This run uses the ASAP7 PDK with modified .lib files. The gates' delay, capacitance and power values were changed, so the results differ from those of the original ASAP7. The other PDK files (.lef, .gds, wire RC) are unchanged.

`src/rtl/alu_wide_sequencer_pkg.sv`:
```
// Shared types and constants for the wide ALU sequencer and its flag merger.
// Holds the 16-bit ALU word width, its select encoding and the sequencer FSM states.
package alu_wide_sequencer_pkg;

    localparam int ALU_WIDTH = 16;
    localparam int SEL_W     = 4;

    localparam logic [SEL_W-1:0] SEL_ADD = 4'd1;
    localparam logic [SEL_W-1:0] SEL_SUB = 4'd2;

    typedef enum logic [1:0] {
        IDLE,
        EXEC,
        DONE
    } state_t;

    typedef struct packed {
        logic carry;
        logic zero;
        logic neg;
        logic overflow;
        logic parity;
    } alu_flags_t;

    // A zero-length command still runs one word; oversized lengths stop at the operand width.
    function automatic int clamp_len(input int len, input int words);
        if (len < 1) begin
            return 1;
        end
        if (len > words) begin
            return words;
        end
        return len;
    endfunction

endpackage

```
`src/rtl/alu_wide_sequencer_if.sv`:
```
// Command and result handshake bundle between a requester and the wide ALU sequencer.
// The master drives commands and accepts results; the slave is the sequencer.
interface alu_wide_sequencer_if #(
    parameter int WIDTH = alu_wide_sequencer_pkg::ALU_WIDTH,
    parameter int WORDS = 4,
    parameter int LENW  = 3
);

    logic                                        cmd_valid;
    logic                                        cmd_ready;
    logic [alu_wide_sequencer_pkg::SEL_W-1:0]    cmd_sel;
    logic [WIDTH*WORDS-1:0]                      cmd_op1;
    logic [WIDTH*WORDS-1:0]                      cmd_op2;
    logic                                        cmd_carry_in;
    logic                                        cmd_chain;
    logic [LENW-1:0]                             cmd_len;

    logic                                        res_valid;
    logic                                        res_ready;
    logic [WIDTH*WORDS-1:0]                      res_data;
    logic                                        res_carry;
    logic                                        res_zero;
    logic                                        res_neg;
    logic                                        res_overflow;
    logic                                        res_parity;

    modport master (
        output cmd_valid, cmd_sel, cmd_op1, cmd_op2, cmd_carry_in, cmd_chain, cmd_len, res_ready,
        input  cmd_ready, res_valid, res_data, res_carry, res_zero, res_neg, res_overflow, res_parity
    );

    modport slave (
        input  cmd_valid, cmd_sel, cmd_op1, cmd_op2, cmd_carry_in, cmd_chain, cmd_len, res_ready,
        output cmd_ready, res_valid, res_data, res_carry, res_zero, res_neg, res_overflow, res_parity
    );

endinterface

```
`src/rtl/alu_wide_sequencer_flag_merge.sv`:
```
// Folds the per-word ALU flags of one wide command into a single set of result flags.
// Zero is ANDed and parity XORed across words; carry, neg and overflow follow the last word folded.
module alu_wide_sequencer_flag_merge
    import alu_wide_sequencer_pkg::*;
(
    input  logic       clk,
    input  logic       rst,
    input  logic       clear,
    input  logic       fold,
    input  alu_flags_t flags,
    output alu_flags_t merged
);

    // Clear seeds zero=1 so the first folded word decides it outright.
    always_ff @(posedge clk) begin
        if (rst) begin
            merged <= '0;
        end else if (clear) begin
            merged <= '{carry: 1'b0, zero: 1'b1, neg: 1'b0, overflow: 1'b0, parity: 1'b0};
        end else if (fold) begin
            merged.carry    <= flags.carry;
            merged.zero     <= merged.zero & flags.zero;
            merged.neg      <= flags.neg;
            merged.overflow <= flags.overflow;
            merged.parity   <= merged.parity ^ flags.parity;
        end
    end

endmodule

```
`src/rtl/alu_wide_sequencer.sv`:
```
// Sequences a wide command through a 16-bit combinational ALU one word at a time, low word first,
// optionally chaining carries, and returns the assembled result with merged flags.
module alu_wide_sequencer
    import alu_wide_sequencer_pkg::*;
#(
    parameter int WIDTH = ALU_WIDTH,
    parameter int WORDS = 4,
    parameter int LENW  = 3
) (
    input  logic               clk,
    input  logic               rst,
    alu_wide_sequencer_if.slave bus,
    output logic [WIDTH-1:0]   alu_op1,
    output logic [WIDTH-1:0]   alu_op2,
    output logic [SEL_W-1:0]   alu_sel,
    output logic               alu_carry_in,
    input  logic [WIDTH-1:0]   alu_out,
    input  logic               alu_carry_out,
    input  logic               alu_zero,
    input  logic               alu_neg,
    input  logic               alu_overflow,
    input  logic               alu_parity
);

    localparam int OPW = WIDTH * WORDS;

    state_t           state;
    state_t           next_state;

    logic [OPW-1:0]   op1_q;
    logic [OPW-1:0]   op2_q;
    logic             cin_q;
    logic             chain_q;
    logic [LENW-1:0]  len_q;

    logic             issuing;
    logic [LENW-1:0]  issue_idx;
    logic [LENW-1:0]  next_idx;
    logic [WIDTH-1:0] next_op1;
    logic [WIDTH-1:0] next_op2;

    logic             resp_valid;
    logic [LENW-1:0]  resp_idx;
    logic [WIDTH-1:0] resp_data;
    alu_flags_t       resp_flags;

    logic [OPW-1:0]   res_data_q;
    alu_flags_t       merged;

    logic             accept;
    logic             last_issue;
    logic             last_resp;

    assign accept     = (state == IDLE) && bus.cmd_valid;
    assign last_issue = issuing && (issue_idx == len_q - LENW'(1));
    assign last_resp  = resp_valid && (resp_idx == len_q - LENW'(1));
    assign next_idx   = issue_idx + LENW'(1);

    always_ff @(posedge clk) begin
        if (rst) begin
            state <= IDLE;
        end else begin
            state <= next_state;
        end
    end

    // DONE is reached only once the last word's response has been folded in.
    always_comb begin
        next_state    = state;
        bus.cmd_ready = 1'b0;
        bus.res_valid = 1'b0;
        case (state)
            IDLE: begin
                bus.cmd_ready = 1'b1;
                if (bus.cmd_valid) begin
                    next_state = EXEC;
                end
            end
            EXEC: begin
                if (last_resp) begin
                    next_state = DONE;
                end
            end
            DONE: begin
                bus.res_valid = 1'b1;
                if (bus.res_ready) begin
                    next_state = IDLE;
                end
            end
            default: next_state = IDLE;
        endcase
    end

    always_comb begin
        next_op1 = '0;
        next_op2 = '0;
        for (int k = 0; k < WORDS; k++) begin
            if (next_idx == LENW'(k)) begin
                next_op1 = op1_q[k*WIDTH +: WIDTH];
                next_op2 = op2_q[k*WIDTH +: WIDTH];
            end
        end
    end

    // Issue side: word 0 goes out on accept, then one word per cycle; the ALU inputs drop to zero after the last.
    always_ff @(posedge clk) begin
        if (rst) begin
            op1_q        <= '0;
            op2_q        <= '0;
            cin_q        <= 1'b0;
            chain_q      <= 1'b0;
            len_q        <= '0;
            issuing      <= 1'b0;
            issue_idx    <= '0;
            alu_op1      <= '0;
            alu_op2      <= '0;
            alu_sel      <= '0;
            alu_carry_in <= 1'b0;
        end else if (accept) begin
            op1_q        <= bus.cmd_op1;
            op2_q        <= bus.cmd_op2;
            cin_q        <= bus.cmd_carry_in;
            chain_q      <= bus.cmd_chain;
            len_q        <= LENW'(clamp_len(int'(bus.cmd_len), WORDS));
            issuing      <= 1'b1;
            issue_idx    <= '0;
            alu_op1      <= bus.cmd_op1[WIDTH-1:0];
            alu_op2      <= bus.cmd_op2[WIDTH-1:0];
            alu_sel      <= bus.cmd_sel;
            alu_carry_in <= bus.cmd_carry_in;
        end else if (issuing) begin
            if (last_issue) begin
                issuing      <= 1'b0;
                alu_op1      <= '0;
                alu_op2      <= '0;
                alu_sel      <= '0;
                alu_carry_in <= 1'b0;
            end else begin
                issue_idx    <= next_idx;
                alu_op1      <= next_op1;
                alu_op2      <= next_op2;
                alu_carry_in <= chain_q ? alu_carry_out : cin_q;
            end
        end
    end

    always_ff @(posedge clk) begin
        if (rst) begin
            resp_valid <= 1'b0;
            resp_idx   <= '0;
            resp_data  <= '0;
            resp_flags <= '0;
        end else begin
            resp_valid <= issuing;
            if (issuing) begin
                resp_idx   <= issue_idx;
                resp_data  <= alu_out;
                resp_flags <= '{carry: alu_carry_out, zero: alu_zero, neg: alu_neg,
                                overflow: alu_overflow, parity: alu_parity};
            end
        end
    end

    // Clearing on accept guarantees that words beyond the command length read back as zero.
    always_ff @(posedge clk) begin
        if (rst) begin
            res_data_q <= '0;
        end else if (accept) begin
            res_data_q <= '0;
        end else if (resp_valid) begin
            for (int k = 0; k < WORDS; k++) begin
                if (resp_idx == LENW'(k)) begin
                    res_data_q[k*WIDTH +: WIDTH] <= resp_data;
                end
            end
        end
    end

    alu_wide_sequencer_flag_merge u_flag_merge (
        .clk    (clk),
        .rst    (rst),
        .clear  (accept),
        .fold   (resp_valid),
        .flags  (resp_flags),
        .merged (merged)
    );

    assign bus.res_data     = res_data_q;
    assign bus.res_carry    = merged.carry;
    assign bus.res_zero     = merged.zero;
    assign bus.res_neg      = merged.neg;
    assign bus.res_overflow = merged.overflow;
    assign bus.res_parity   = merged.parity;

endmodule
```
`src/flat_wrapper.sv`:
```
// flat-port wrapper written by rule: the top's interface ports become plain ports
module alu_wide_sequencer_flat import alu_wide_sequencer_pkg::*;
#(
    parameter int WIDTH = ALU_WIDTH,
    parameter int WORDS = 4,
    parameter int LENW  = 3
)
  (clk, rst, alu_op1, alu_op2, alu_sel, alu_carry_in, alu_out, alu_carry_out, alu_zero, alu_neg, alu_overflow, alu_parity, bus_cmd_valid, bus_cmd_sel, bus_cmd_op1, bus_cmd_op2, bus_cmd_carry_in, bus_cmd_chain, bus_cmd_len, bus_res_ready, bus_cmd_ready, bus_res_valid, bus_res_data, bus_res_carry, bus_res_zero, bus_res_neg, bus_res_overflow, bus_res_parity);
  alu_wide_sequencer_if #(.WIDTH(WIDTH), .WORDS(WORDS), .LENW(LENW)) bus_i ();
  input  logic clk;
  input  logic rst;
  output logic [WIDTH-1:0] alu_op1;
  output logic [WIDTH-1:0] alu_op2;
  output logic [SEL_W-1:0] alu_sel;
  output logic alu_carry_in;
  input  logic [WIDTH-1:0] alu_out;
  input  logic alu_carry_out;
  input  logic alu_zero;
  input  logic alu_neg;
  input  logic alu_overflow;
  input  logic alu_parity;
  input wire logic [$bits(bus_i.cmd_valid)-1:0] bus_cmd_valid;
  input wire logic [$bits(bus_i.cmd_sel)-1:0] bus_cmd_sel;
  input wire logic [$bits(bus_i.cmd_op1)-1:0] bus_cmd_op1;
  input wire logic [$bits(bus_i.cmd_op2)-1:0] bus_cmd_op2;
  input wire logic [$bits(bus_i.cmd_carry_in)-1:0] bus_cmd_carry_in;
  input wire logic [$bits(bus_i.cmd_chain)-1:0] bus_cmd_chain;
  input wire logic [$bits(bus_i.cmd_len)-1:0] bus_cmd_len;
  input wire logic [$bits(bus_i.res_ready)-1:0] bus_res_ready;
  output wire logic [$bits(bus_i.cmd_ready)-1:0] bus_cmd_ready;
  output wire logic [$bits(bus_i.res_valid)-1:0] bus_res_valid;
  output wire logic [$bits(bus_i.res_data)-1:0] bus_res_data;
  output wire logic [$bits(bus_i.res_carry)-1:0] bus_res_carry;
  output wire logic [$bits(bus_i.res_zero)-1:0] bus_res_zero;
  output wire logic [$bits(bus_i.res_neg)-1:0] bus_res_neg;
  output wire logic [$bits(bus_i.res_overflow)-1:0] bus_res_overflow;
  output wire logic [$bits(bus_i.res_parity)-1:0] bus_res_parity;
  assign bus_i.cmd_valid = bus_cmd_valid;
  assign bus_i.cmd_sel = bus_cmd_sel;
  assign bus_i.cmd_op1 = bus_cmd_op1;
  assign bus_i.cmd_op2 = bus_cmd_op2;
  assign bus_i.cmd_carry_in = bus_cmd_carry_in;
  assign bus_i.cmd_chain = bus_cmd_chain;
  assign bus_i.cmd_len = bus_cmd_len;
  assign bus_i.res_ready = bus_res_ready;
  assign bus_cmd_ready = bus_i.cmd_ready;
  assign bus_res_valid = bus_i.res_valid;
  assign bus_res_data = bus_i.res_data;
  assign bus_res_carry = bus_i.res_carry;
  assign bus_res_zero = bus_i.res_zero;
  assign bus_res_neg = bus_i.res_neg;
  assign bus_res_overflow = bus_i.res_overflow;
  assign bus_res_parity = bus_i.res_parity;
  alu_wide_sequencer #(.WIDTH(WIDTH), .WORDS(WORDS), .LENW(LENW)) u_core (.clk(clk), .rst(rst), .bus(bus_i), .alu_op1(alu_op1), .alu_op2(alu_op2), .alu_sel(alu_sel), .alu_carry_in(alu_carry_in), .alu_out(alu_out), .alu_carry_out(alu_carry_out), .alu_zero(alu_zero), .alu_neg(alu_neg), .alu_overflow(alu_overflow), .alu_parity(alu_parity));
endmodule
```
`config.mk`:
```
export PLATFORM = asap7
export DESIGN_NAME = alu_wide_sequencer_flat
export DESIGN_NICKNAME = d
export VERILOG_FILES = /design/src/rtl/alu_wide_sequencer_pkg.sv /design/src/rtl/alu_wide_sequencer_if.sv /design/src/rtl/alu_wide_sequencer_flag_merge.sv /design/src/rtl/alu_wide_sequencer.sv /design/src/flat_wrapper.sv
export SDC_FILE = /design/constraint.sdc
export NUM_CORES = 1
export LEC_CHECK = 0
export ABC_AREA = 1
export BC_NLDM_LIB_FILES = /design/modified/asap7sc7p5t_AO_RVT_FF_nldm_211120.lib /design/modified/asap7sc7p5t_INVBUF_RVT_FF_nldm_220122.lib /design/modified/asap7sc7p5t_OA_RVT_FF_nldm_211120.lib /design/modified/asap7sc7p5t_SIMPLE_RVT_FF_nldm_211120.lib /design/modified/asap7sc7p5t_SEQ_RVT_FF_nldm_220123.lib
export BUFFER_PORTS_ARGS = -buffer_cell BUFx4_ASAP7_75t_R
export CAP_MARGIN = 20
export CORE_UTILIZATION = 25
export CORNER = BC
export DETAILED_ROUTE_END_ITERATION = 8
export GPL_TIMING_DRIVEN = 0
export PLACE_DENSITY = 0.54
export RECOVER_POWER = 50
export REMOVE_ABC_BUFFERS = 1
export SLEW_MARGIN = 10
export SYNTH_ARGS = -nofsm -noshare
export SYNTH_HDL_FRONTEND = slang
export SYNTH_SLANG_ARGS = --single-unit
export TNS_END_PERCENT = 5
```
`constraint.sdc`:
```
# times in ps, capacitances in fF
create_clock -name clk -period 270 [get_ports clk]
set_input_delay 0 -clock clk [delete_from_list [all_inputs] [get_ports clk]]
set_output_delay 0 -clock clk [all_outputs]
set_load 2 [all_outputs]
```
`asap7_excerpts/config.mk`:
```
# Excerpt of asap7/config.mk
# The design's config.mk overrides what is set with ?=.
export DONT_USE_CELLS          = *x1p*_ASAP7* *xp*_ASAP7*
export DONT_USE_CELLS          += SDF* ICG*
export PLACE_DENSITY ?= 0.60
export MIN_ROUTING_LAYER       ?= M2
export MIN_CLK_ROUTING_LAYER   ?= M4
export MAX_ROUTING_LAYER       ?= M7
```
`asap7_excerpts/tech.lef`:
```
# Excerpt of asap7/lef/asap7_tech_1x_201209.lef
LAYER M1
  TYPE ROUTING ;
  DIRECTION VERTICAL ;
  PITCH 0.036 ;
  WIDTH 0.018 ;
END M1
LAYER M2
  TYPE ROUTING ;
  DIRECTION HORIZONTAL ;
  WIDTH 0.018 ;
  PITCH 0.045 0.036 ;
END M2
LAYER M3
  TYPE ROUTING ;
  DIRECTION VERTICAL ;
  PITCH 0.036 ;
  WIDTH 0.018 ;
END M3
LAYER M4
  TYPE ROUTING ;
  DIRECTION HORIZONTAL ;
  PITCH 0.048 ;
  WIDTH 0.024 ;
END M4
LAYER M5
  TYPE ROUTING ;
  DIRECTION VERTICAL ;
  PITCH 0.048 ;
  WIDTH 0.024 ;
END M5
LAYER M6
  TYPE ROUTING ;
  DIRECTION HORIZONTAL ;
  PITCH 0.064 ;
  WIDTH 0.032 ;
END M6
LAYER M7
  TYPE ROUTING ;
  DIRECTION VERTICAL ;
  PITCH 0.064 ;
  WIDTH 0.032 ;
  TYPE ROUTING ;
  DIRECTION VERTICAL ;
END M7
# Excerpt of asap7/lef/asap7sc7p5t_28_R_1x_220121a.lef
SITE asap7sc7p5t
  CLASS CORE ;
  SIZE 0.054 BY 0.270 ;
END asap7sc7p5t
```
`asap7_excerpts/setRC.tcl`:
```
# Excerpt of asap7/setRC.tcl
# Resistance in kohm and capacitance in fF, per um of wire. Final timing uses extracted values instead.
set_layer_rc -layer M2 -resistance 4.62311E-02 -capacitance 1.84542E-01
set_layer_rc -layer M3 -resistance 3.63251E-02 -capacitance 1.53955E-01
set_layer_rc -layer M4 -resistance 2.03083E-02 -capacitance 1.89434E-01
set_layer_rc -layer M5 -resistance 1.93005E-02 -capacitance 1.71593E-01
set_layer_rc -layer M6 -resistance 1.18619E-02 -capacitance 1.76146E-01
set_layer_rc -layer M7 -resistance 1.25311E-02 -capacitance 1.47030E-01
set_wire_rc -signal -resistance 3.23151E-02 -capacitance 1.73323E-01
set_wire_rc -clock -resistance 5.13971E-02 -capacitance 1.44549E-01
```
`asap7_excerpts/modified/cells.lib`:
```
/* Modified .lib (not the original ASAP7 values) */
/* An excerpt, not the whole library; the values are the modified ones that the flow read. Cells:
   for some kinds of gate, the type with the most instances after synthesis (run 1). It also covers
   part of the worst setup path after layout (run 1). Some of that path's arcs have their delay
   table, with only the index points near the path's slews and loads. Of an arc's conditions, only
   those that set its delay on the path are kept. Further tables are examples, with their first few
   index points only. Units and nominal conditions, the same in each file, are given once.
   Everything else is left out. */
/* /design/modified/asap7sc7p5t_AO_RVT_FF_nldm_211120.lib (modified) */
library (asap7sc7p5t_AO_RVT_FF_nldm_211120) {
  delay_model : table_lookup;
  capacitive_load_unit (1,ff);
  leakage_power_unit : "1pW";
  time_unit : "1ps";
  voltage_unit : "1V";
  nom_voltage : 0.77;
  lu_table_template (delay_template_7x7_x1) {
    variable_1 : input_net_transition;
    variable_2 : total_output_net_capacitance;
  }
  power_lut_template (power_template_7x7_x1) {
    variable_1 : input_transition_time;
    variable_2 : total_output_net_capacitance;
  }
  cell (AOI21x1_ASAP7_75t_R) {
    area : 0.11664;
    leakage_power () {
      value : 52.5152;
    }
    pin (Y) {
      direction : output;
      function : "(!A1 * !B) + (!A2 * !B)";
      timing () {
        related_pin : "A1";
        timing_sense : negative_unate;
        timing_type : combinational;
        cell_fall (delay_template_7x7_x1) {
          index_1 ("10, 20, 40");
          index_2 ("0.72, 1.44");
          values ( \
            "6.22909, 7.49141", \
            "7.77227, 9.45853", \
            "9.71781, 11.9356" \
          );
        }
      }
      internal_power () {
        related_pin : "B";
        when : "(!A1 * !A2)";
        rise_power (power_template_7x7_x1) {
          index_1 ("5, 10");
          index_2 ("0.36, 0.72, 1.44");
          values ( \
            "0.675584, 0.685531, 0.695868", \
            "0.664215, 0.669733, 0.679467" \
          );
        }
      }
    }
    pin (A1) {
      direction : input;
      capacitance : 0.967036;
      rise_capacitance : 0.954158;
      fall_capacitance : 0.967036;
    }
    pin (A2) {
      direction : input;
      capacitance : 0.850021;
      rise_capacitance : 0.849295;
      fall_capacitance : 0.850021;
    }
    pin (B) {
      direction : input;
      capacitance : 0.968464;
      rise_capacitance : 0.968464;
      fall_capacitance : 0.966521;
    }
  }
}
/* /design/modified/asap7sc7p5t_INVBUF_RVT_FF_nldm_220122.lib (modified) */
library (asap7sc7p5t_INVBUF_RVT_FF_nldm_211120) {
  lu_table_template (delay_template_7x7_x1) {
    variable_1 : input_net_transition;
    variable_2 : total_output_net_capacitance;
  }
  cell (BUFx16f_ASAP7_75t_R) {
    area : 0.32076;
    pin (Y) {
      direction : output;
      function : "A";
      timing () {
        related_pin : "A";
        timing_sense : positive_unate;
        timing_type : combinational;
        cell_fall (delay_template_7x7_x1) {
          index_1 ("20, 40, 80");
          index_2 ("46.08, 92.16");
          values ( \
            "38.3151, 49.7883", \
            "45.7925, 57.3524", \
            "56.3216, 68.063" \
          );
        }
      }
    }
    pin (A) {
      direction : input;
      capacitance : 2.25983;
      rise_capacitance : 2.2595;
      fall_capacitance : 2.25983;
    }
  }
  cell (BUFx2_ASAP7_75t_R) {
    area : 0.0729;
    leakage_power () {
      value : 68.7131;
    }
    pin (Y) {
      direction : output;
      function : "A";
    }
    pin (A) {
      direction : input;
      capacitance : 0.502027;
      rise_capacitance : 0.502027;
      fall_capacitance : 0.501734;
    }
  }
  cell (BUFx3_ASAP7_75t_R) {
    area : 0.08748;
    pin (Y) {
      direction : output;
      function : "A";
      timing () {
        related_pin : "A";
        timing_sense : positive_unate;
        timing_type : combinational;
        cell_fall (delay_template_7x7_x1) {
          index_1 ("5, 10");
          index_2 ("5.76, 11.52");
          values ( \
            "23.1029, 29.8197", \
            "25.3546, 32.074" \
          );
        }
      }
    }
    pin (A) {
      direction : input;
      capacitance : 0.603356;
      rise_capacitance : 0.603228;
      fall_capacitance : 0.603356;
    }
  }
  cell (INVx1_ASAP7_75t_R) {
    area : 0.04374;
    leakage_power () {
      value : 32.29;
    }
    pin (Y) {
      direction : output;
      function : "!A";
      timing () {
        related_pin : "A";
        timing_sense : negative_unate;
        timing_type : combinational;
        cell_rise (delay_template_7x7_x1) {
          index_1 ("5, 10, 20");
          index_2 ("0.72, 1.44, 2.88");
          values ( \
            "4.89066, 6.75026, 10.3917", \
            "6.28242, 8.33379, 11.9588", \
            "8.25202, 10.9769, 15.2706" \
          );
        }
      }
    }
    pin (A) {
      direction : input;
      capacitance : 0.574321;
      rise_capacitance : 0.57429;
      fall_capacitance : 0.574321;
    }
  }
}
/* /design/modified/asap7sc7p5t_OA_RVT_FF_nldm_211120.lib (modified) */
library (asap7sc7p5t_OA_RVT_FF_nldm_211120) {
  lu_table_template (delay_template_7x7_x1) {
    variable_1 : input_net_transition;
    variable_2 : total_output_net_capacitance;
  }
  power_lut_template (power_template_7x7_x1) {
    variable_1 : input_transition_time;
    variable_2 : total_output_net_capacitance;
  }
  cell (OA21x2_ASAP7_75t_R) {
    area : 0.10206;
    leakage_power () {
      value : 105.37;
    }
    pin (Y) {
      direction : output;
      function : "(A1 * B) + (A2 * B)";
      timing () {
        related_pin : "B";
        timing_sense : positive_unate;
        timing_type : combinational;
        when : "(A1 * !A2)";
        cell_rise (delay_template_7x7_x1) {
          index_1 ("10, 20");
          index_2 ("1.44, 2.88");
          values ( \
            "23.9942, 27.5632", \
            "26.5042, 30.0682" \
          );
        }
      }
      internal_power () {
        related_pin : "B";
        when : "(!A1 * A2)";
        rise_power (power_template_7x7_x1) {
          index_1 ("5, 10, 20");
          index_2 ("1.44, 2.88");
          values ( \
            "0.33165, 0.346998", \
            "0.322638, 0.336968", \
            "0.315373, 0.325628" \
          );
        }
      }
    }
    pin (A1) {
      direction : input;
      capacitance : 0.643091;
      rise_capacitance : 0.634525;
      fall_capacitance : 0.643091;
    }
    pin (A2) {
      direction : input;
      capacitance : 0.67443;
      rise_capacitance : 0.67443;
      fall_capacitance : 0.674358;
    }
    pin (B) {
      direction : input;
      capacitance : 0.661774;
      rise_capacitance : 0.661774;
      fall_capacitance : 0.654422;
    }
  }
}
/* /design/modified/asap7sc7p5t_SIMPLE_RVT_FF_nldm_211120.lib (modified) */
library (asap7sc7p5t_SIMPLE_RVT_FF_nldm_250407) {
  lu_table_template (delay_template_7x7) {
    variable_1 : input_net_transition;
    variable_2 : total_output_net_capacitance;
  }
  cell (AND3x1_ASAP7_75t_R) {
    area : 0.08748;
    cell_leakage_power : 54.81;
    leakage_power () {
      value : 54.81;
    }
    pin (Y) {
      direction : output;
      function : "(A * B * C)";
    }
    pin (A) {
      direction : input;
      capacitance : 0.522658;
      rise_capacitance : 0.521938;
      fall_capacitance : 0.522658;
    }
    pin (B) {
      direction : input;
      capacitance : 0.489958;
      rise_capacitance : 0.489958;
      fall_capacitance : 0.481021;
    }
    pin (C) {
      direction : input;
      capacitance : 0.516334;
      rise_capacitance : 0.516334;
      fall_capacitance : 0.506782;
    }
  }
  cell (AND3x4_ASAP7_75t_R) {
    area : 0.20412;
    pin (Y) {
      direction : output;
      function : "(A * B * C)";
      timing () {
        related_pin : "C";
        timing_sense : positive_unate;
        timing_type : combinational;
        cell_fall (delay_template_7x7) {
          index_1 ("5, 10, 20");
          index_2 ("2.88, 5.76, 11.52");
          values ( \
            "21.6971, 24.4413, 28.9363", \
            "23.5059, 26.2438, 30.7507", \
            "27.2199, 29.9607, 34.4573" \
          );
        }
      }
    }
    pin (A) {
      direction : input;
      capacitance : 0.868208;
      rise_capacitance : 0.866584;
      fall_capacitance : 0.868208;
    }
    pin (B) {
      direction : input;
      capacitance : 0.832568;
      rise_capacitance : 0.832568;
      fall_capacitance : 0.806744;
    }
    pin (C) {
      direction : input;
      capacitance : 0.860952;
      rise_capacitance : 0.860952;
      fall_capacitance : 0.83424;
    }
  }
  cell (NAND2x1_ASAP7_75t_R) {
    area : 0.08748;
    cell_leakage_power : 91.2785;
    leakage_power () {
      value : 91.2785;
    }
    pin (Y) {
      direction : output;
      function : "(!A) + (!B)";
      timing () {
        related_pin : "B";
        timing_sense : negative_unate;
        timing_type : combinational;
        cell_rise (delay_template_7x7) {
          index_1 ("80, 160, 320");
          index_2 ("0.72, 1.44, 2.88");
          values ( \
            "22.447, 28.3751, 37.7416", \
            "31.7988, 39.4258, 51.8996", \
            "46.9266, 57.021, 73.2199" \
          );
        }
      }
    }
    pin (A) {
      direction : input;
      capacitance : 0.938713;
      rise_capacitance : 0.938713;
      fall_capacitance : 0.90942;
    }
    pin (B) {
      direction : input;
      capacitance : 0.940078;
      rise_capacitance : 0.938678;
      fall_capacitance : 0.940078;
    }
  }
  cell (NOR2x1_ASAP7_75t_R) {
    area : 0.08748;
    cell_leakage_power : 54.5888;
    leakage_power () {
      value : 54.5888;
    }
    pin (Y) {
      direction : output;
      function : "(!A * !B)";
      timing () {
        related_pin : "A";
        timing_sense : negative_unate;
        timing_type : combinational;
        cell_rise (delay_template_7x7) {
          index_1 ("5, 10, 20");
          index_2 ("0.72, 1.44, 2.88");
          values ( \
            "9.26698, 11.8471, 16.8934", \
            "10.9315, 13.594, 18.6655", \
            "13.076, 16.2504, 21.8857" \
          );
        }
      }
    }
    pin (A) {
      direction : input;
      capacitance : 1.19838;
      rise_capacitance : 1.15803;
      fall_capacitance : 1.19838;
    }
    pin (B) {
      direction : input;
      capacitance : 1.21461;
      rise_capacitance : 1.21461;
      fall_capacitance : 1.21245;
    }
  }
  cell (OR4x1_ASAP7_75t_R) {
    area : 0.10206;
    cell_leakage_power : 46.4373;
    leakage_power () {
      value : 46.4373;
    }
    pin (Y) {
      direction : output;
      function : "(A) + (B) + (C) + (D)";
      timing () {
        related_pin : "A";
        timing_sense : positive_unate;
        timing_type : combinational;
        cell_rise (delay_template_7x7) {
          index_1 ("5, 10");
          index_2 ("0.72, 1.44");
          values ( \
            "11.3781, 13.7274", \
            "13.0038, 15.3559" \
          );
        }
      }
    }
    pin (A) {
      direction : input;
      capacitance : 0.689777;
      rise_capacitance : 0.689777;
      fall_capacitance : 0.688149;
    }
    pin (B) {
      direction : input;
      capacitance : 0.644327;
      rise_capacitance : 0.632251;
      fall_capacitance : 0.644327;
    }
    pin (C) {
      direction : input;
      capacitance : 0.642951;
      rise_capacitance : 0.629649;
      fall_capacitance : 0.642951;
    }
    pin (D) {
      direction : input;
      capacitance : 0.661965;
      rise_capacitance : 0.647504;
      fall_capacitance : 0.661965;
    }
  }
  cell (XOR2x2_ASAP7_75t_R) {
    area : 0.16038;
    cell_leakage_power : 134.062;
    leakage_power () {
      value : 134.062;
    }
    pin (Y) {
      direction : output;
      function : "(A * !B) + (!A * B)";
      timing () {
        related_pin : "A";
        timing_sense : non_unate;
        timing_type : combinational;
        cell_rise (delay_template_7x7) {
          index_1 ("5, 10");
          index_2 ("1.44, 2.88");
          values ( \
            "30.2775, 33.666", \
            "32.2007, 35.5947" \
          );
        }
      }
    }
    pin (A) {
      direction : input;
      capacitance : 0.876327;
      rise_capacitance : 0.808473;
      fall_capacitance : 0.876327;
    }
    pin (B) {
      direction : input;
      capacitance : 0.951931;
      rise_capacitance : 0.951931;
      fall_capacitance : 0.946176;
    }
  }
}
/* /design/modified/asap7sc7p5t_SEQ_RVT_FF_nldm_220123.lib (modified) */
library (asap7sc7p5t_SEQ_RVT_FF_nldm_220123) {
  lu_table_template (delay_template_7x7) {
    variable_1 : input_net_transition;
    variable_2 : total_output_net_capacitance;
  }
  power_lut_template (passive_power_template_7x1) {
    variable_1 : input_transition_time;
  }
  cell (DFFHQNx1_ASAP7_75t_R) {
    area : 0.2916;
    leakage_power () {
      value : 103.982;
    }
    pin (QN) {
      direction : output;
      function : "IQN";
    }
    pin (CLK) {
      direction : input;
      capacitance : 0.595091;
      rise_capacitance : 0.589892;
      fall_capacitance : 0.595091;
      internal_power () {
        when : "(!D * !QN)";
        fall_power (passive_power_template_7x1) {
          index_1 ("5, 10");
          values ( \
            "1.31389, 1.30328" \
          );
        }
      }
    }
    pin (D) {
      direction : input;
      capacitance : 0.708339;
      rise_capacitance : 0.708339;
      fall_capacitance : 0.705952;
    }
    ff (IQN,IQNN) {
      clocked_on : "CLK";
      next_state : "!D";
    }
  }
  cell (DFFHQNx2_ASAP7_75t_R) {
    area : 0.30618;
    pin (QN) {
      direction : output;
      function : "IQN";
      timing () {
        related_pin : "CLK";
        timing_sense : non_unate;
        timing_type : rising_edge;
        cell_fall (delay_template_7x7) {
          index_1 ("5, 10, 20");
          index_2 ("1.44, 2.88");
          values ( \
            "47.89, 52.7933", \
            "49.7446, 54.6448", \
            "53.0256, 57.925" \
          );
        }
      }
    }
    pin (CLK) {
      direction : input;
      capacitance : 0.595033;
      rise_capacitance : 0.589853;
      fall_capacitance : 0.595033;
    }
    pin (D) {
      direction : input;
      capacitance : 0.70857;
      rise_capacitance : 0.70857;
      fall_capacitance : 0.706152;
    }
    ff (IQN,IQNN) {
      clocked_on : "CLK";
      next_state : "!D";
    }
  }
}
```
Results with the modified .lib:
**After elaboration in Yosys (flattened, before gate mapping)**

Index checks and enable logic that the tools add are counted.
Widths: inputs -> output; s select.

- Reduce and logical (&&, ||, !) cells: 17
- Equality and inequality tests: 13
- Magnitude comparators: 2
- Add/sub/neg operators: 2
- Muxes and demuxes: 43
- Bitwise operators: 3

Operators by type and width:

| operator | number |
|---|---|
| $mux 16 | 14 |
| $mux 4 | 5 |
| $mux 1 | 17 |
| $eq 3x2->1 const B | 4 |
| $reduce_and 2->1 | 6 |
| $mux 3 | 3 |
| $eq 3x1->1 const B | 2 |
| $eq 3x3->1 | 2 |
| $logic_not 3->1 | 2 |
| $mux 2 | 3 |
| $pmux 2 s3 | 1 |
| $reduce_bool 2->1 | 3 |
| $ne 2x2->1 const B | 2 |
| $add 3x1->3 const B | 1 |
| $gt 3x3->1 const B | 1 |
| $logic_and 1x1->1 | 3 |
| $lt 3x1->1 const B | 1 |
| $reduce_and 3->1 | 1 |
| $sub 3x1->3 const B | 1 |
| $eq 2x1->1 const B | 1 |
| $eq 2x2->1 const B | 1 |
| $logic_not 2->1 | 1 |
| $ne 2x1->1 const B | 1 |
| $reduce_or 2->1 | 1 |
| 3 further kinds | 3 |

- Register bits: 270
- Output and inout bits: 108

**Logic depth before layout (Yosys ltp)**

Gate-level depths: netlist (run 1).

- Depth in word-level cells: 9
- Mapped depth: 10
- Gate-level depth less buffers: 10

**Modules after synthesis**

Synthesis (run 1) repeated with hierarchy kept, for this count alone.

- Cells, all modules: 1380
- Area total of the unflattened synthesis: 180.719 µm²

By module, submodules not included:

| module | instances | area each (µm²) | sequential area each (µm²) | cells an instance |
|---|---|---|---|---|
| alu_wide_sequencer | 1 | 177.016 | 77.274 | 1350 |
| alu_wide_sequencer_flag_merge | 1 | 3.703 | 1.458 | 30 |

**Worst setup path before layout (run 1)**

OpenSTA, ideal clock, no wires.

- Path kind: register to register
- From: register u_core.state[1]
- To: register u_core.alu_op1[0]
- Path buffers: 3
- Arrival: 206.4 ps
- Setup time: 17.3 ps
- Stages on the path, launching flop included: 8
- Path slack: 46.3 ps
- Required time: 252.7 ps
- Cell sequence: DFFHQNx1 AND3x1 BUFx3 BUFx6f BUFx4f NAND2x1 OA21x2 AOI21x1

- Word-level cells in the longest chain between the ends: 3

Ends and longest elaborated chain:

| item | RTL line | text |
|---|---|---|
| start, declared | alu_wide_sequencer.sv:27 | `state_t state;` |
| start signal, assigned | alu_wide_sequencer.sv:63 | `state <= next_state;` |
| $logic_not 2->1 * | alu_wide_sequencer.sv:54 | `assign accept = (state == IDLE) && bus.cmd_valid;` |
| $logic_and 1x1->1 * | alu_wide_sequencer.sv:54 |  |
| $mux 16 or $reduce_bool 2->1 (tied branches) | n/a |  |
| end signal, assigned | alu_wide_sequencer.sv:127 | `alu_op1 <= bus.cmd_op1[WIDTH-1:0];` |
| end signal, assigned | alu_wide_sequencer.sv:140 | `alu_op1 <= next_op1;` |
| end, declared | alu_wide_sequencer.sv:13 | `output logic [WIDTH-1:0] alu_op1,` |

Mark *: on every way between the ends. The rest lies on a longest branch, timed or not.
A chain may end at the register's enable or synchronous reset.

**Worst setup path in the final report (run 1)**

- From: register u_core.state[1]
- To: register u_core.alu_op2[12]

- Word-level cells in the longest chain between the ends: 3

Ends and longest elaborated chain:

| item | RTL line | text |
|---|---|---|
| $logic_not 2->1 * | alu_wide_sequencer.sv:54 |  |
| $logic_and 1x1->1 * | alu_wide_sequencer.sv:54 |  |
| $mux 16 or $reduce_bool 2->1 (tied branches) | n/a |  |
| end signal, assigned | alu_wide_sequencer.sv:128 | `alu_op2 <= bus.cmd_op2[WIDTH-1:0];` |
| end signal, assigned | alu_wide_sequencer.sv:141 | `alu_op2 <= next_op2;` |
| end, declared | alu_wide_sequencer.sv:14 | `output logic [WIDTH-1:0] alu_op2,` |

Marked as above.

**Cells and area after synthesis (run 1), for the excerpt's cell types**

Instances and area:

| cell type | number | total area (µm²) |
|---|---|---|
| INVx1 | 271 | 11.854 |
| DFFHQNx1 | 270 | 78.732 |
| OA21x2 | 237 | 24.188 |
| NAND2x1 | 177 | 15.484 |
| AOI21x1 | 145 | 16.913 |
| BUFx2 | 87 | 6.342 |
| OR4x1 | 30 | 3.062 |
| AND3x1 | 18 | 1.575 |
| BUFx3 | 12 | 1.050 |
| NOR2x1 | 12 | 1.050 |
| XOR2x2 | 3 | 0.481 |
| other types (14) | 182 | 22.482 |
| all cells | 1444 | 183.212 |

**Cell delays on the worst setup path of the routed design (run 1)**

Extracted parasitics: loads include the wires, and delays are computed at the effective capacitance, not at the whole load.

- Path kind: register to register
- Clock arrival at the launching flip-flop: 95.4 ps

Arc by arc:

| cell type | timing arc | edges | input wire delay (ps) | input transition (ps) | fanout | output load (fF) | arc delay (ps) | output arrival (ps) |
|---|---|---|---|---|---|---|---|---|
| DFFHQNx2 | CLK to QN | rise to fall | 0.0 | 18.2 | 2 | 1.63 | 53.0 | 148.4 |
| AND3x4 | C to Y | fall to fall | 0.1 | 19.9 | 2 | 3.04 | 27.3 | 175.8 |
| BUFx3 | A to Y | fall to fall | 0.2 | 9.8 | 4 | 7.06 | 25.9 | 201.9 |
| BUFx16f | A to Y | fall to fall | 2.0 | 23.1 | 70 | 64.26 | 31.2 | 235.1 |
| NAND2x1 | B to Y | fall to rise | 51.8 | 164.4 | 1 | 0.70 | 31.9 | 318.8 |
| BUFx2 | A to Y | rise to rise | 0.1 | 34.9 | 2 | 2.13 | 29.4 | 348.3 |
| OA21x2 | B to Y | rise to rise | 0.1 | 14.5 | 1 | 1.02 | 24.1 | 372.5 |
| AOI21x1 | A1 to Y | rise to fall | 0.1 | 11.2 | 1 | 0.79 | 6.5 | 379.1 |

- Arrival: 379.1 ps
- Required time: 360.3 ps
- Path slack: -18.8 ps

Results with the modified .lib:
==> results.py, run 1 <==
metrics = {
    "status": {
        "outcome": "finished, violations left",
        "violations": "hold timing, setup timing",
    },
    "place": {
        "place_area_um2": 216,
        "io_buffers": 269,
        "dp_hpwl_um": 3380,
        "place_congestion": 0.520,
    },
    "synth": {
        "yosysWarnings": 1,
        "syn_inst": 1444,
        "yosysSeqAreaShare": 0.430,
        "synth-seq-cells": 270,
        "synth.distinct_cells": 25,
        "synth.avg_cell_area_um2": 0.127,
        "netlist_area_um2": 183,
    },
    "finish": {
        "final_common_cell": "BUFx2",
        "drive_gt1_frac": 0.565,
        "final_util": 0.387,
        "final_cell_mix": "692 x BUFx2, 269 x BUFx4, 263 x INVx1",
        "area_growth_pct": 52.6,
        "antenna_cells": 0,
        "fin_nets": 2525,
        "final_area_um2": 280,
        "n_fill_cell": 3311,
    },
    "floorplan": {
        "core_um2": 722,
        "die_x_um": 29.1,
        "die_h_um": 29.1,
        "die_area_um2": 845,
        "start_util": 0.254,
        "ios": 270,
        "rows": 99,
    },
    "critical_path": {
        "path_cells": "AND3x4 -> BUFx3 -> BUFx16f -> NAND2x1 -> BUFx2 -> OA21x2 -> AOI21x1",
        "critPathMaxFanout": 70,
        "rr_endpoint": "u_core.alu_op2[12]$_SDFFE_PP0P_",
        "end_kind": "register",
        "r2r_slack_ps": -19,
        "start_kind": "register",
        "worstSetupStartpoint": "u_core.state[1]$_SDFFE_PP0P_",
        "arrival_ps": 379,
        "crit_required_ps": 360,
        "critical-path-max-stage-delay_ps": 53,
        "crit_type": "reg2reg",
        "cpMaxStageDelayCell": "DFFHQNx2",
        "worstSetupEndpoint": "u_core.alu_op2[12]$_SDFFE_PP0P_",
        "rr_startpoint": "u_core.state[1]$_SDFFE_PP0P_",
        "worst-r2r-cell-count": 7,
    },
    "worst_hold_path": {
        "hold_path.class": "in2reg",
        "whs_path_depth": 2,
    },
    "global_routing": {
        "grt_pass1_vias": 14412,
        "grt_pass1_wl_um": 8040,
        "grt-ovfl-total": 0,
        "gr-usage-all-layers": 0.0734,
        "grt_max_degree": 80,
    },
    "clock_network": {
        "clkLatencyLatePin_ps": 98,
        "htreeDepth": 1,
        "cts_tree": "done",
        "cts-root-buf": "BUFx8",
        "cts_buffer_depth": 3,
        "cts_sinks": 270,
        "cts_made_buffers": 20,
        "path_clk_slew_ps": 18,
    },
    "timing": {
        "finClkSkew_ps": 7.95,
        "setup_tns_ps": -192,
        "worstMarginPinSlew_ps": 166,
        "drv_slew": 0,
        "slew_headroom": 0.481,
        "fmax_ghz": 3.46,
        "post-route-period-util": 1.07,
        "hold_viol": 41,
        "setup_viol": 32,
        "whs_ps": -59.8,
        "fin_crit_ps": 289,
        "rsz0062_at_grt": "yes",
        "setup_ws_ps": -18.8,
    },
    "power_and_ir_drop": {
        "p_per_area_nw_per_um2": 22900,
        "leakagePower_nw": 145,
        "peakVddDrop_v": 0.0102,
        "p_total_mw": 6.41,
    },
    "flow_run": {
        "cap_viol_max_count": 0,
    },
    "drt": {
        "drc": 0,
        "vias_per_cell": 6.22,
        "avgRoutedWirePerCell_um": 2.18,
        "drt_iter0_markers": 188,
        "ant_nets": 0,
        "num_vias": 16325,
        "firstDrtPassIters": 5,
        "wl_um": 5720,
    },
}
worst max-delay path, delay by kind of cell (launching register included):
kind / cells / cell delay, ps
AOI/OAI and AO/OA: 2 / 31
DFF: 1 / 53
buffers and inverters: 3 / 86
and+or+nand+nor: 2 / 59
stage by stage:
stage | cells | worst slack (ps)
after detailed placement | 1871 | -122
final | 2624 | -18.8
after global routing | 2624 | -19.9
after global placement | 1849 | -969
after floorplan | 1332 | -579
after CTS | 2312 | -17.7
synthesized netlist by cell type:
cell,instances,area (µm²)
AND3x1,18,1.57
NAND2x1,177,15.5
AOI211x1,13,2.27
OA211x2,21,2.45
XOR2x1,1,0.175
BUFx2,87,6.34
NOR2x2,1,0.146
NAND3x1,2,0.321
DFFHQNx1,270,78.7
BUFx4f,5,0.583
INVx1,271,11.9
OAI22x1,33,4.81
AOI21x1,145,16.9
OAI21x1,1,0.117
AO211x2,1,0.233
NOR2x1,12,1.05
AND2x2,8,0.700
AOI22x1,30,4.37
OR4x1,30,3.06
BUFx3,12,1.05
AO21x1,56,4.90
AO32x1,2,0.233
OA21x2,237,24.2
BUFx6f,8,1.17
XOR2x2,3,0.481
routing by layer:
metal | track usage | up-vias | part of all wire | wire length (µm)
M1 | - | 6521 | - | -
M2 | 0.172 | 8895 | 0.40 | 2270
M3 | 0.152 | 750 | 0.50 | 2850
M4 | 0.0196 | 159 | 0.074 | 422
M5 | 0.0128 | 0 | 0.031 | 176
M6 | 0 | 0 | 0 | 0
M7 | 0 | - | 0 | 0
power by group:
| group | switching, mW | leakage (nW) | total, mW | internal, mW |
|---|---|---|---|---|
| logic | 0.383 | 108 | 1.27 | 0.887 |
| registers | 0.0589 | 30.6 | 2.98 | 2.93 |
| clock network | 0.651 | 7.13 | 2.15 | 1.50 |
| total | 1.09 | 145 | 6.41 | 5.31 |
cell type report:
cell class	instances	area, µm²	area share
clock buffers	28	8.25	0.0295
clock inverters	7	1.12	0.00401
inverters	271	12.0	0.0431
multi-input cells	792	84.2	0.301
flip-flops and latches	270	78.9	0.282
well taps	248	7.23	0.0259
repair buffers	1008	87.8	0.314
timing repair:
action	in CTS	in global routing
gates resized for setup	20	10
hold buffers	386	306
gates cloned	1	3
setup buffers	19	1
hold endpoints to repair	195	186
pin swaps	6	3
endpoints found under the setup margin	218	183
how the worst min path moves through the flow:
stage              startpoint                               end  slack, ps
2_1_floorplan             rst  u_core.alu_carry_in$_SDFFE_PP0P_         -8
4_1_cts            alu_out[9]  u_core.resp_data[9]$_SDFFE_PP0P_        -62
5_1_grt                   rst    u_core.alu_op1[1]$_SDFFE_PP0P_        -65
3_3_place_gp   bus_cmd_len[1]      u_core.len_q[1]$_SDFFE_PP0P_         29
6_report                  rst    u_core.alu_op1[1]$_SDFFE_PP0P_        -60
3_5_place_dp   bus_cmd_len[1]      u_core.len_q[1]$_SDFFE_PP0P_         29
sequential cells by signal (all words and copies together), names as in the netlist, 4 cells and up:
name and cells:
u_core.op2_q 64, u_core.bus.res_data 64, u_core.resp_data 16, u_core.alu_sel 4
u_core.u_flag_merge.merged 5, u_core.op1_q 64, u_core.resp_flags 5, u_core.alu_op1 16
u_core.alu_op2 16
logic make-up (layout without fill, tap and decap cells):
group           after synthesis  in the layout  synth area share
buf+inv                     383           1314             0.115
compound gates              539            539             0.330
simple gates                248            249             0.122
xor+xnor                      4              4           0.00358
flops                       270            270             0.430
No activity file was read; power rests on OpenSTA's default activity.
==> run 2: changes to the inputs <==
==> constraint.sdc (replaced) <==
# times in ps, capacitances in fF
create_clock -name clk -period 289 [get_ports clk]
set_input_delay 0 -clock clk [delete_from_list [all_inputs] [get_ports clk]]
set_output_delay 0 -clock clk [all_outputs]
set_load 2 [all_outputs]
Results with the modified .lib:
==> results.py, run 2 (same netlist as run 1, synthesis figures left out) <==
metrics = {
    "timing": {
        "setup_viol": 6,
        "drv_slew": 0,
        "setup_ws_ps": -2.12,
        "slew_headroom": 0.573,
        "finClkSkew_ps": 8.89,
        "rsz0062_at_grt": "yes",
        "fin_crit_ps": 291,
        "fmax_ghz": 3.44,
        "hold_viol": 0,
        "worstMarginPinSlew_ps": 137,
        "post-route-period-util": 1.01,
    },
    "drt": {
        "avgRoutedWirePerCell_um": 2.17,
        "dr_wl_m4_um": 416,
        "firstDrtPassIters": 3,
        "wl_m3_um": 2880,
        "drt_iter0_markers": 177,
        "drc": 0,
        "num_vias": 16381,
        "wl_um": 5740,
        "vias_per_cell": 6.19,
        "wl_m2_um": 2270,
        "ant_nets": 0,
    },
    "critical_path": {
        "cpMaxStageDelayCell": "DFFHQNx2",
        "crit_type": "reg2reg",
        "worst-path-buf-inv": 4,
        "crit_top_cell": "BUFx16f",
        "critPathMaxFanout": 46,
        "start_kind": "register",
        "critical-path-max-stage-delay_ps": 53,
        "end_kind": "register",
        "crit_required_ps": 372,
        "worstSetupStartpoint": "u_core.state[0]$_SDFFE_PP0P_",
        "arrival_ps": 374,
        "path_delay_family": "buffers and inverters",
        "rr_startpoint": "u_core.state[0]$_SDFFE_PP0P_",
        "path_cells": "AND3x4 -> BUFx16f -> INVx5 -> BUFx16f -> BUFx16f -> OA21x2",
    },
    "floorplan": {
        "die_h_um": 29.1,
        "start_util": 0.254,
        "die_area_um2": 845,
        "die_x_um": 29.1,
        "ios": 270,
        "core_um2": 722,
        "rows": 99,
    },
    "power_and_ir_drop": {
        "leakagePower_nw": 145,
        "peakVddDrop_v": 0.00891,
        "p_per_area_nw_per_um2": 21400,
    },
    "finish": {
        "antenna_cells": 0,
        "final_cell_mix": "719 x BUFx2, 269 x BUFx4, 267 x INVx1",
        "multiInputGateArea_um2": 84.1,
        "area_growth_pct": 53.2,
        "final_common_cell": "BUFx2",
        "final_util": 0.389,
        "fin_nets": 2547,
        "drive_gt1_frac": 0.566,
        "ff_latch_area_um2": 78.9,
        "n_fill_cell": 3315,
    },
    "place": {
        "post-place-ws_ps": -103,
        "dp_hpwl_um": 3380,
        "place_congestion": 0.520,
        "io_buffers": 269,
    },
    "worst_hold_path": {
        "worstHoldStart": "bus_cmd_op1[12]",
        "hold_path.class": "in2reg",
    },
    "flow_run": {
        "cap_viol_max_count": 0,
    },
    "global_routing": {
        "gr-usage-all-layers": 0.0734,
        "grt_pass1_wl_um": 8040,
        "grt-ovfl-total": 0,
        "grt_pass1_vias": 14389,
        "grt_max_degree": 80,
    },
    "clock_network": {
        "path_clk_slew_ps": 22,
        "cts_tree": "done",
        "cts_made_buffers": 20,
        "cts-root-buf": "BUFx8",
        "htreeDepth": 1,
        "clkLatencyLatePin_ps": 98,
        "cts_sinks": 270,
        "cts_buffer_depth": 3,
    },
    "status": {
        "outcome": "finished, violations left",
        "violations": "setup timing",
    },
}
## run 2: per-layer routing
layer	vias up	GRT usage	share of wire
M2	8903	0.171	0.40
M4	153	0.0197	0.072
M1	6565	-	-
M3	760	0.152	0.50
M7	-	0	0
M5	0	0.0125	0.030
M6	0	0	0
## run 2: layout make-up
class / instances / share of cell area
sequential: 270 / 0.281
timing repair buffer: 1030 / 0.317
multi-input combinational: 792 / 0.300
inverter: 271 / 0.0427
tap: 248 / 0.0258
clock inverter: 7 / 0.00400
clock buffer: 28 / 0.0294
## run 2: path summary, 6_finish.rpt
check	slack, ps	to	depth (start not counted)
setup reg to reg	-2	u_core.op1_q[51]$_SDFFE_PP0P_	6
hold / removal	3	u_core.op1_q[12]$_SDFFE_PP0P_	7
hold reg to reg	43	u_core.bus.res_data[21]$_SDFFE_PP0P_	1
setup / recovery	-2	u_core.op1_q[51]$_SDFFE_PP0P_	6
## run 2: power breakdown
group          total [mW]  switching [mW]  leakage, nW  internal [mW]
clock                2.01           0.609         7.13           1.40
sequential           2.79          0.0552         30.6           2.73
combinational        1.20           0.359          108          0.836
total                5.99            1.02          145           4.97
## run 2: worst register-to-register path, stage delays in order, from the launching register on
cell and delay [ps]:
DFFHQNx2 53, AND3x4 26, BUFx16f 24, INVx5 24
BUFx16f 25, BUFx16f 59, OA21x2 69
## run 2: repair_timing
item | CTS | global route
setup buffers | 15 | 2
cloned | 1 | 1
setup endpoints to repair | 185 | 165
pin swaps | 2 | 8
resized for setup | 13 | 6
hold endpoints to repair | 195 | 177
hold buffers | 385 | 334
## run 2: stage by stage
| step | area, µm² | hold slack, ps | std cells | power (mW) | TNS [ps] |
|---|---|---|---|---|---|
| detailed placement | 216 | 29.0 | 1871 | 3.72 | -10690 |
| global placement | 209 | 29.0 | 1849 | 3.82 | -196199 |
| finish | 281 | 2.53 | 2646 | 5.99 | -7.25 |
| floorplan | 174 | -7.70 | 1332 | 3.48 | -114246 |
| global route | 281 | -0.0773 | 2646 | 6.10 | -110 |
| CTS | 255 | -64.1 | 2307 | 5.86 | -218 |
==> run 3: changes to the inputs <==
==> constraint.sdc (replaced) <==
# times in ps, capacitances in fF
create_clock -name clk -period 290 [get_ports clk]
set_input_delay 0 -clock clk [delete_from_list [all_inputs] [get_ports clk]]
set_output_delay 0 -clock clk [all_outputs]
set_load 2 [all_outputs]
Results with the modified .lib:
==> results.py, run 3 (same netlist as run 1, synthesis figures left out) <==
metrics = {
    "status": {
        "outcome": "completed",
    },
    "power_and_ir_drop": {
        "leakagePower_nw": 145,
        "peakVddDrop_v": 0.00890,
        "p_int_mw": 4.96,
        "pwr-share-clk": 0.336,
        "p_sw_frac": 0.171,
        "seq_power_share": 0.465,
        "p_per_area_nw_per_um2": 21300,
        "comb_power_share": 0.199,
        "p_sw_mw": 1.02,
    },
    "timing": {
        "setup_tns_ps": 0,
        "whs_ps": 2.98,
        "fmax_ghz": 3.50,
        "post-route-period-util": 0.986,
        "finClkSkew_ps": 8.02,
        "setup_viol": 0,
        "drv_slew": 0,
        "slew_headroom": 0.495,
        "hold_viol": 0,
        "worstMarginPinSlew_ps": 161,
        "setup_ws_ps": 4.18,
        "rsz0062_at_grt": "yes",
        "fin_crit_ps": 286,
    },
    "clock_network": {
        "clkLatencyLatePin_ps": 97,
        "cts-root-buf": "BUFx8",
        "cts_tree": "done",
        "htreeDepth": 1,
        "cts_made_buffers": 20,
        "path_clk_slew_ps": 20,
        "cts_sinks": 270,
        "cts_buffer_depth": 3,
    },
    "drt": {
        "drt_iter0_markers": 178,
        "vias_per_cell": 6.22,
        "num_vias": 16463,
        "wl_um": 5720,
        "ant_nets": 0,
        "avgRoutedWirePerCell_um": 2.16,
        "firstDrtPassIters": 3,
        "drc": 0,
    },
    "global_routing": {
        "gr-usage-all-layers": 0.0734,
        "grt_pass1_vias": 14388,
        "grt_max_degree": 80,
        "grt-ovfl-total": 0,
        "grt_pass1_wl_um": 8040,
    },
    "floorplan": {
        "die_area_um2": 845,
        "die_x_um": 29.1,
        "rows": 99,
        "core_um2": 722,
        "start_util": 0.254,
        "ios": 270,
        "die_h_um": 29.1,
    },
    "finish": {
        "multiInputGateArea_um2": 84.1,
        "drive_gt1_frac": 0.566,
        "area_growth_pct": 53.2,
        "instances_no_fill": 2646,
        "final_common_cell": "BUFx2",
        "antenna_cells": 0,
        "fin_nets": 2547,
        "n_fill_cell": 3315,
        "ff_latch_area_um2": 78.9,
        "final_cell_mix": "719 x BUFx2, 269 x BUFx4, 267 x INVx1",
    },
    "place": {
        "io_buffers": 269,
        "post-place-ws_ps": -102,
        "dp_hpwl_um": 3380,
        "place_congestion": 0.520,
        "placed_cells": 1871,
    },
    "critical_path": {
        "critPathMaxFanout": 70,
        "worstSetupStartpoint": "u_core.state[0]$_SDFFE_PP0P_",
        "arrival_ps": 376,
        "end_kind": "register",
        "rr_startpoint": "u_core.state[0]$_SDFFE_PP0P_",
        "start_kind": "register",
        "crit_required_ps": 380,
        "crit_type": "reg2reg",
    },
    "worst_hold_path": {
        "hold_path.class": "in2reg",
        "worstHoldStart": "bus_cmd_op1[12]",
    },
    "flow_run": {
        "cap_viol_max_count": 0,
    },
}
## run 3: cell type report
type / instances / area share
repair buffers: 1030 / 0.317
inverters: 271 / 0.0427
multi-input cells: 792 / 0.300
well taps: 248 / 0.0258
clock buffers: 28 / 0.0294
clock inverters: 7 / 0.00400
flip-flops and latches: 270 / 0.281
## run 3: power groups by stage
| stage | Clock, mW | Sequential (mW) | Combinational [mW] |
|---|---|---|---|
| final | 2.01 | 2.78 | 1.19 |
| after global routing | 2.07 | 2.78 | 1.23 |
| after CTS | 2.03 | 2.78 | 1.03 |
| after detailed placement | 0 | 2.87 | 0.835 |
| after global placement | 0 | 2.88 | 0.922 |
| after floorplan | 0 | 2.87 | 0.599 |
## run 3: what timing repair did
action	4_1_cts	5_1_grt
hold buffers	385	334
cloned	1	1
endpoints found under the setup margin	183	164
setup buffers	15	2
resized for setup	13	6
pin swaps	2	8
hold endpoints to repair	195	174
## run 3: path summary, 6_finish.rpt
check / endpoint / slack [ps] / cells past startpoint
setup / recovery: u_core.alu_op1[1]$_SDFFE_PP0P_ / 4 / 7
hold / removal: u_core.op1_q[12]$_SDFFE_PP0P_ / 3 / 7
setup reg to reg: u_core.alu_op1[1]$_SDFFE_PP0P_ / 4 / 7
hold reg to reg: u_core.bus.res_data[21]$_SDFFE_PP0P_ / 43 / 1
## run 3: metal layers
layer,GRT usage,up-vias,wire length [µm]
M1,-,6565,-
M2,0.171,8967,2270
M3,0.152,784,2870
M4,0.0197,147,413
M5,0.0125,0,167
M6,0,0,0
M7,0,-,0
## run 3: per-stage QoR
step	total power [mW]	util	cell area [µm²]
final	5.98	0.389	281
after global routing	6.08	0.389	281
after CTS	5.84	0.353	255
after detailed placement	3.71	0.299	216
after global placement	3.80	0.289	209
after floorplan	3.47	-	174
## run 3: critical path, stage by stage, from the launching register on
cell	delay (ps)
DFFHQNx2	53
AND3x4	26
BUFx3	26
BUFx16f	32
NAND2x1	32
BUFx2	29
OA21x2	24
AOI21x1	7
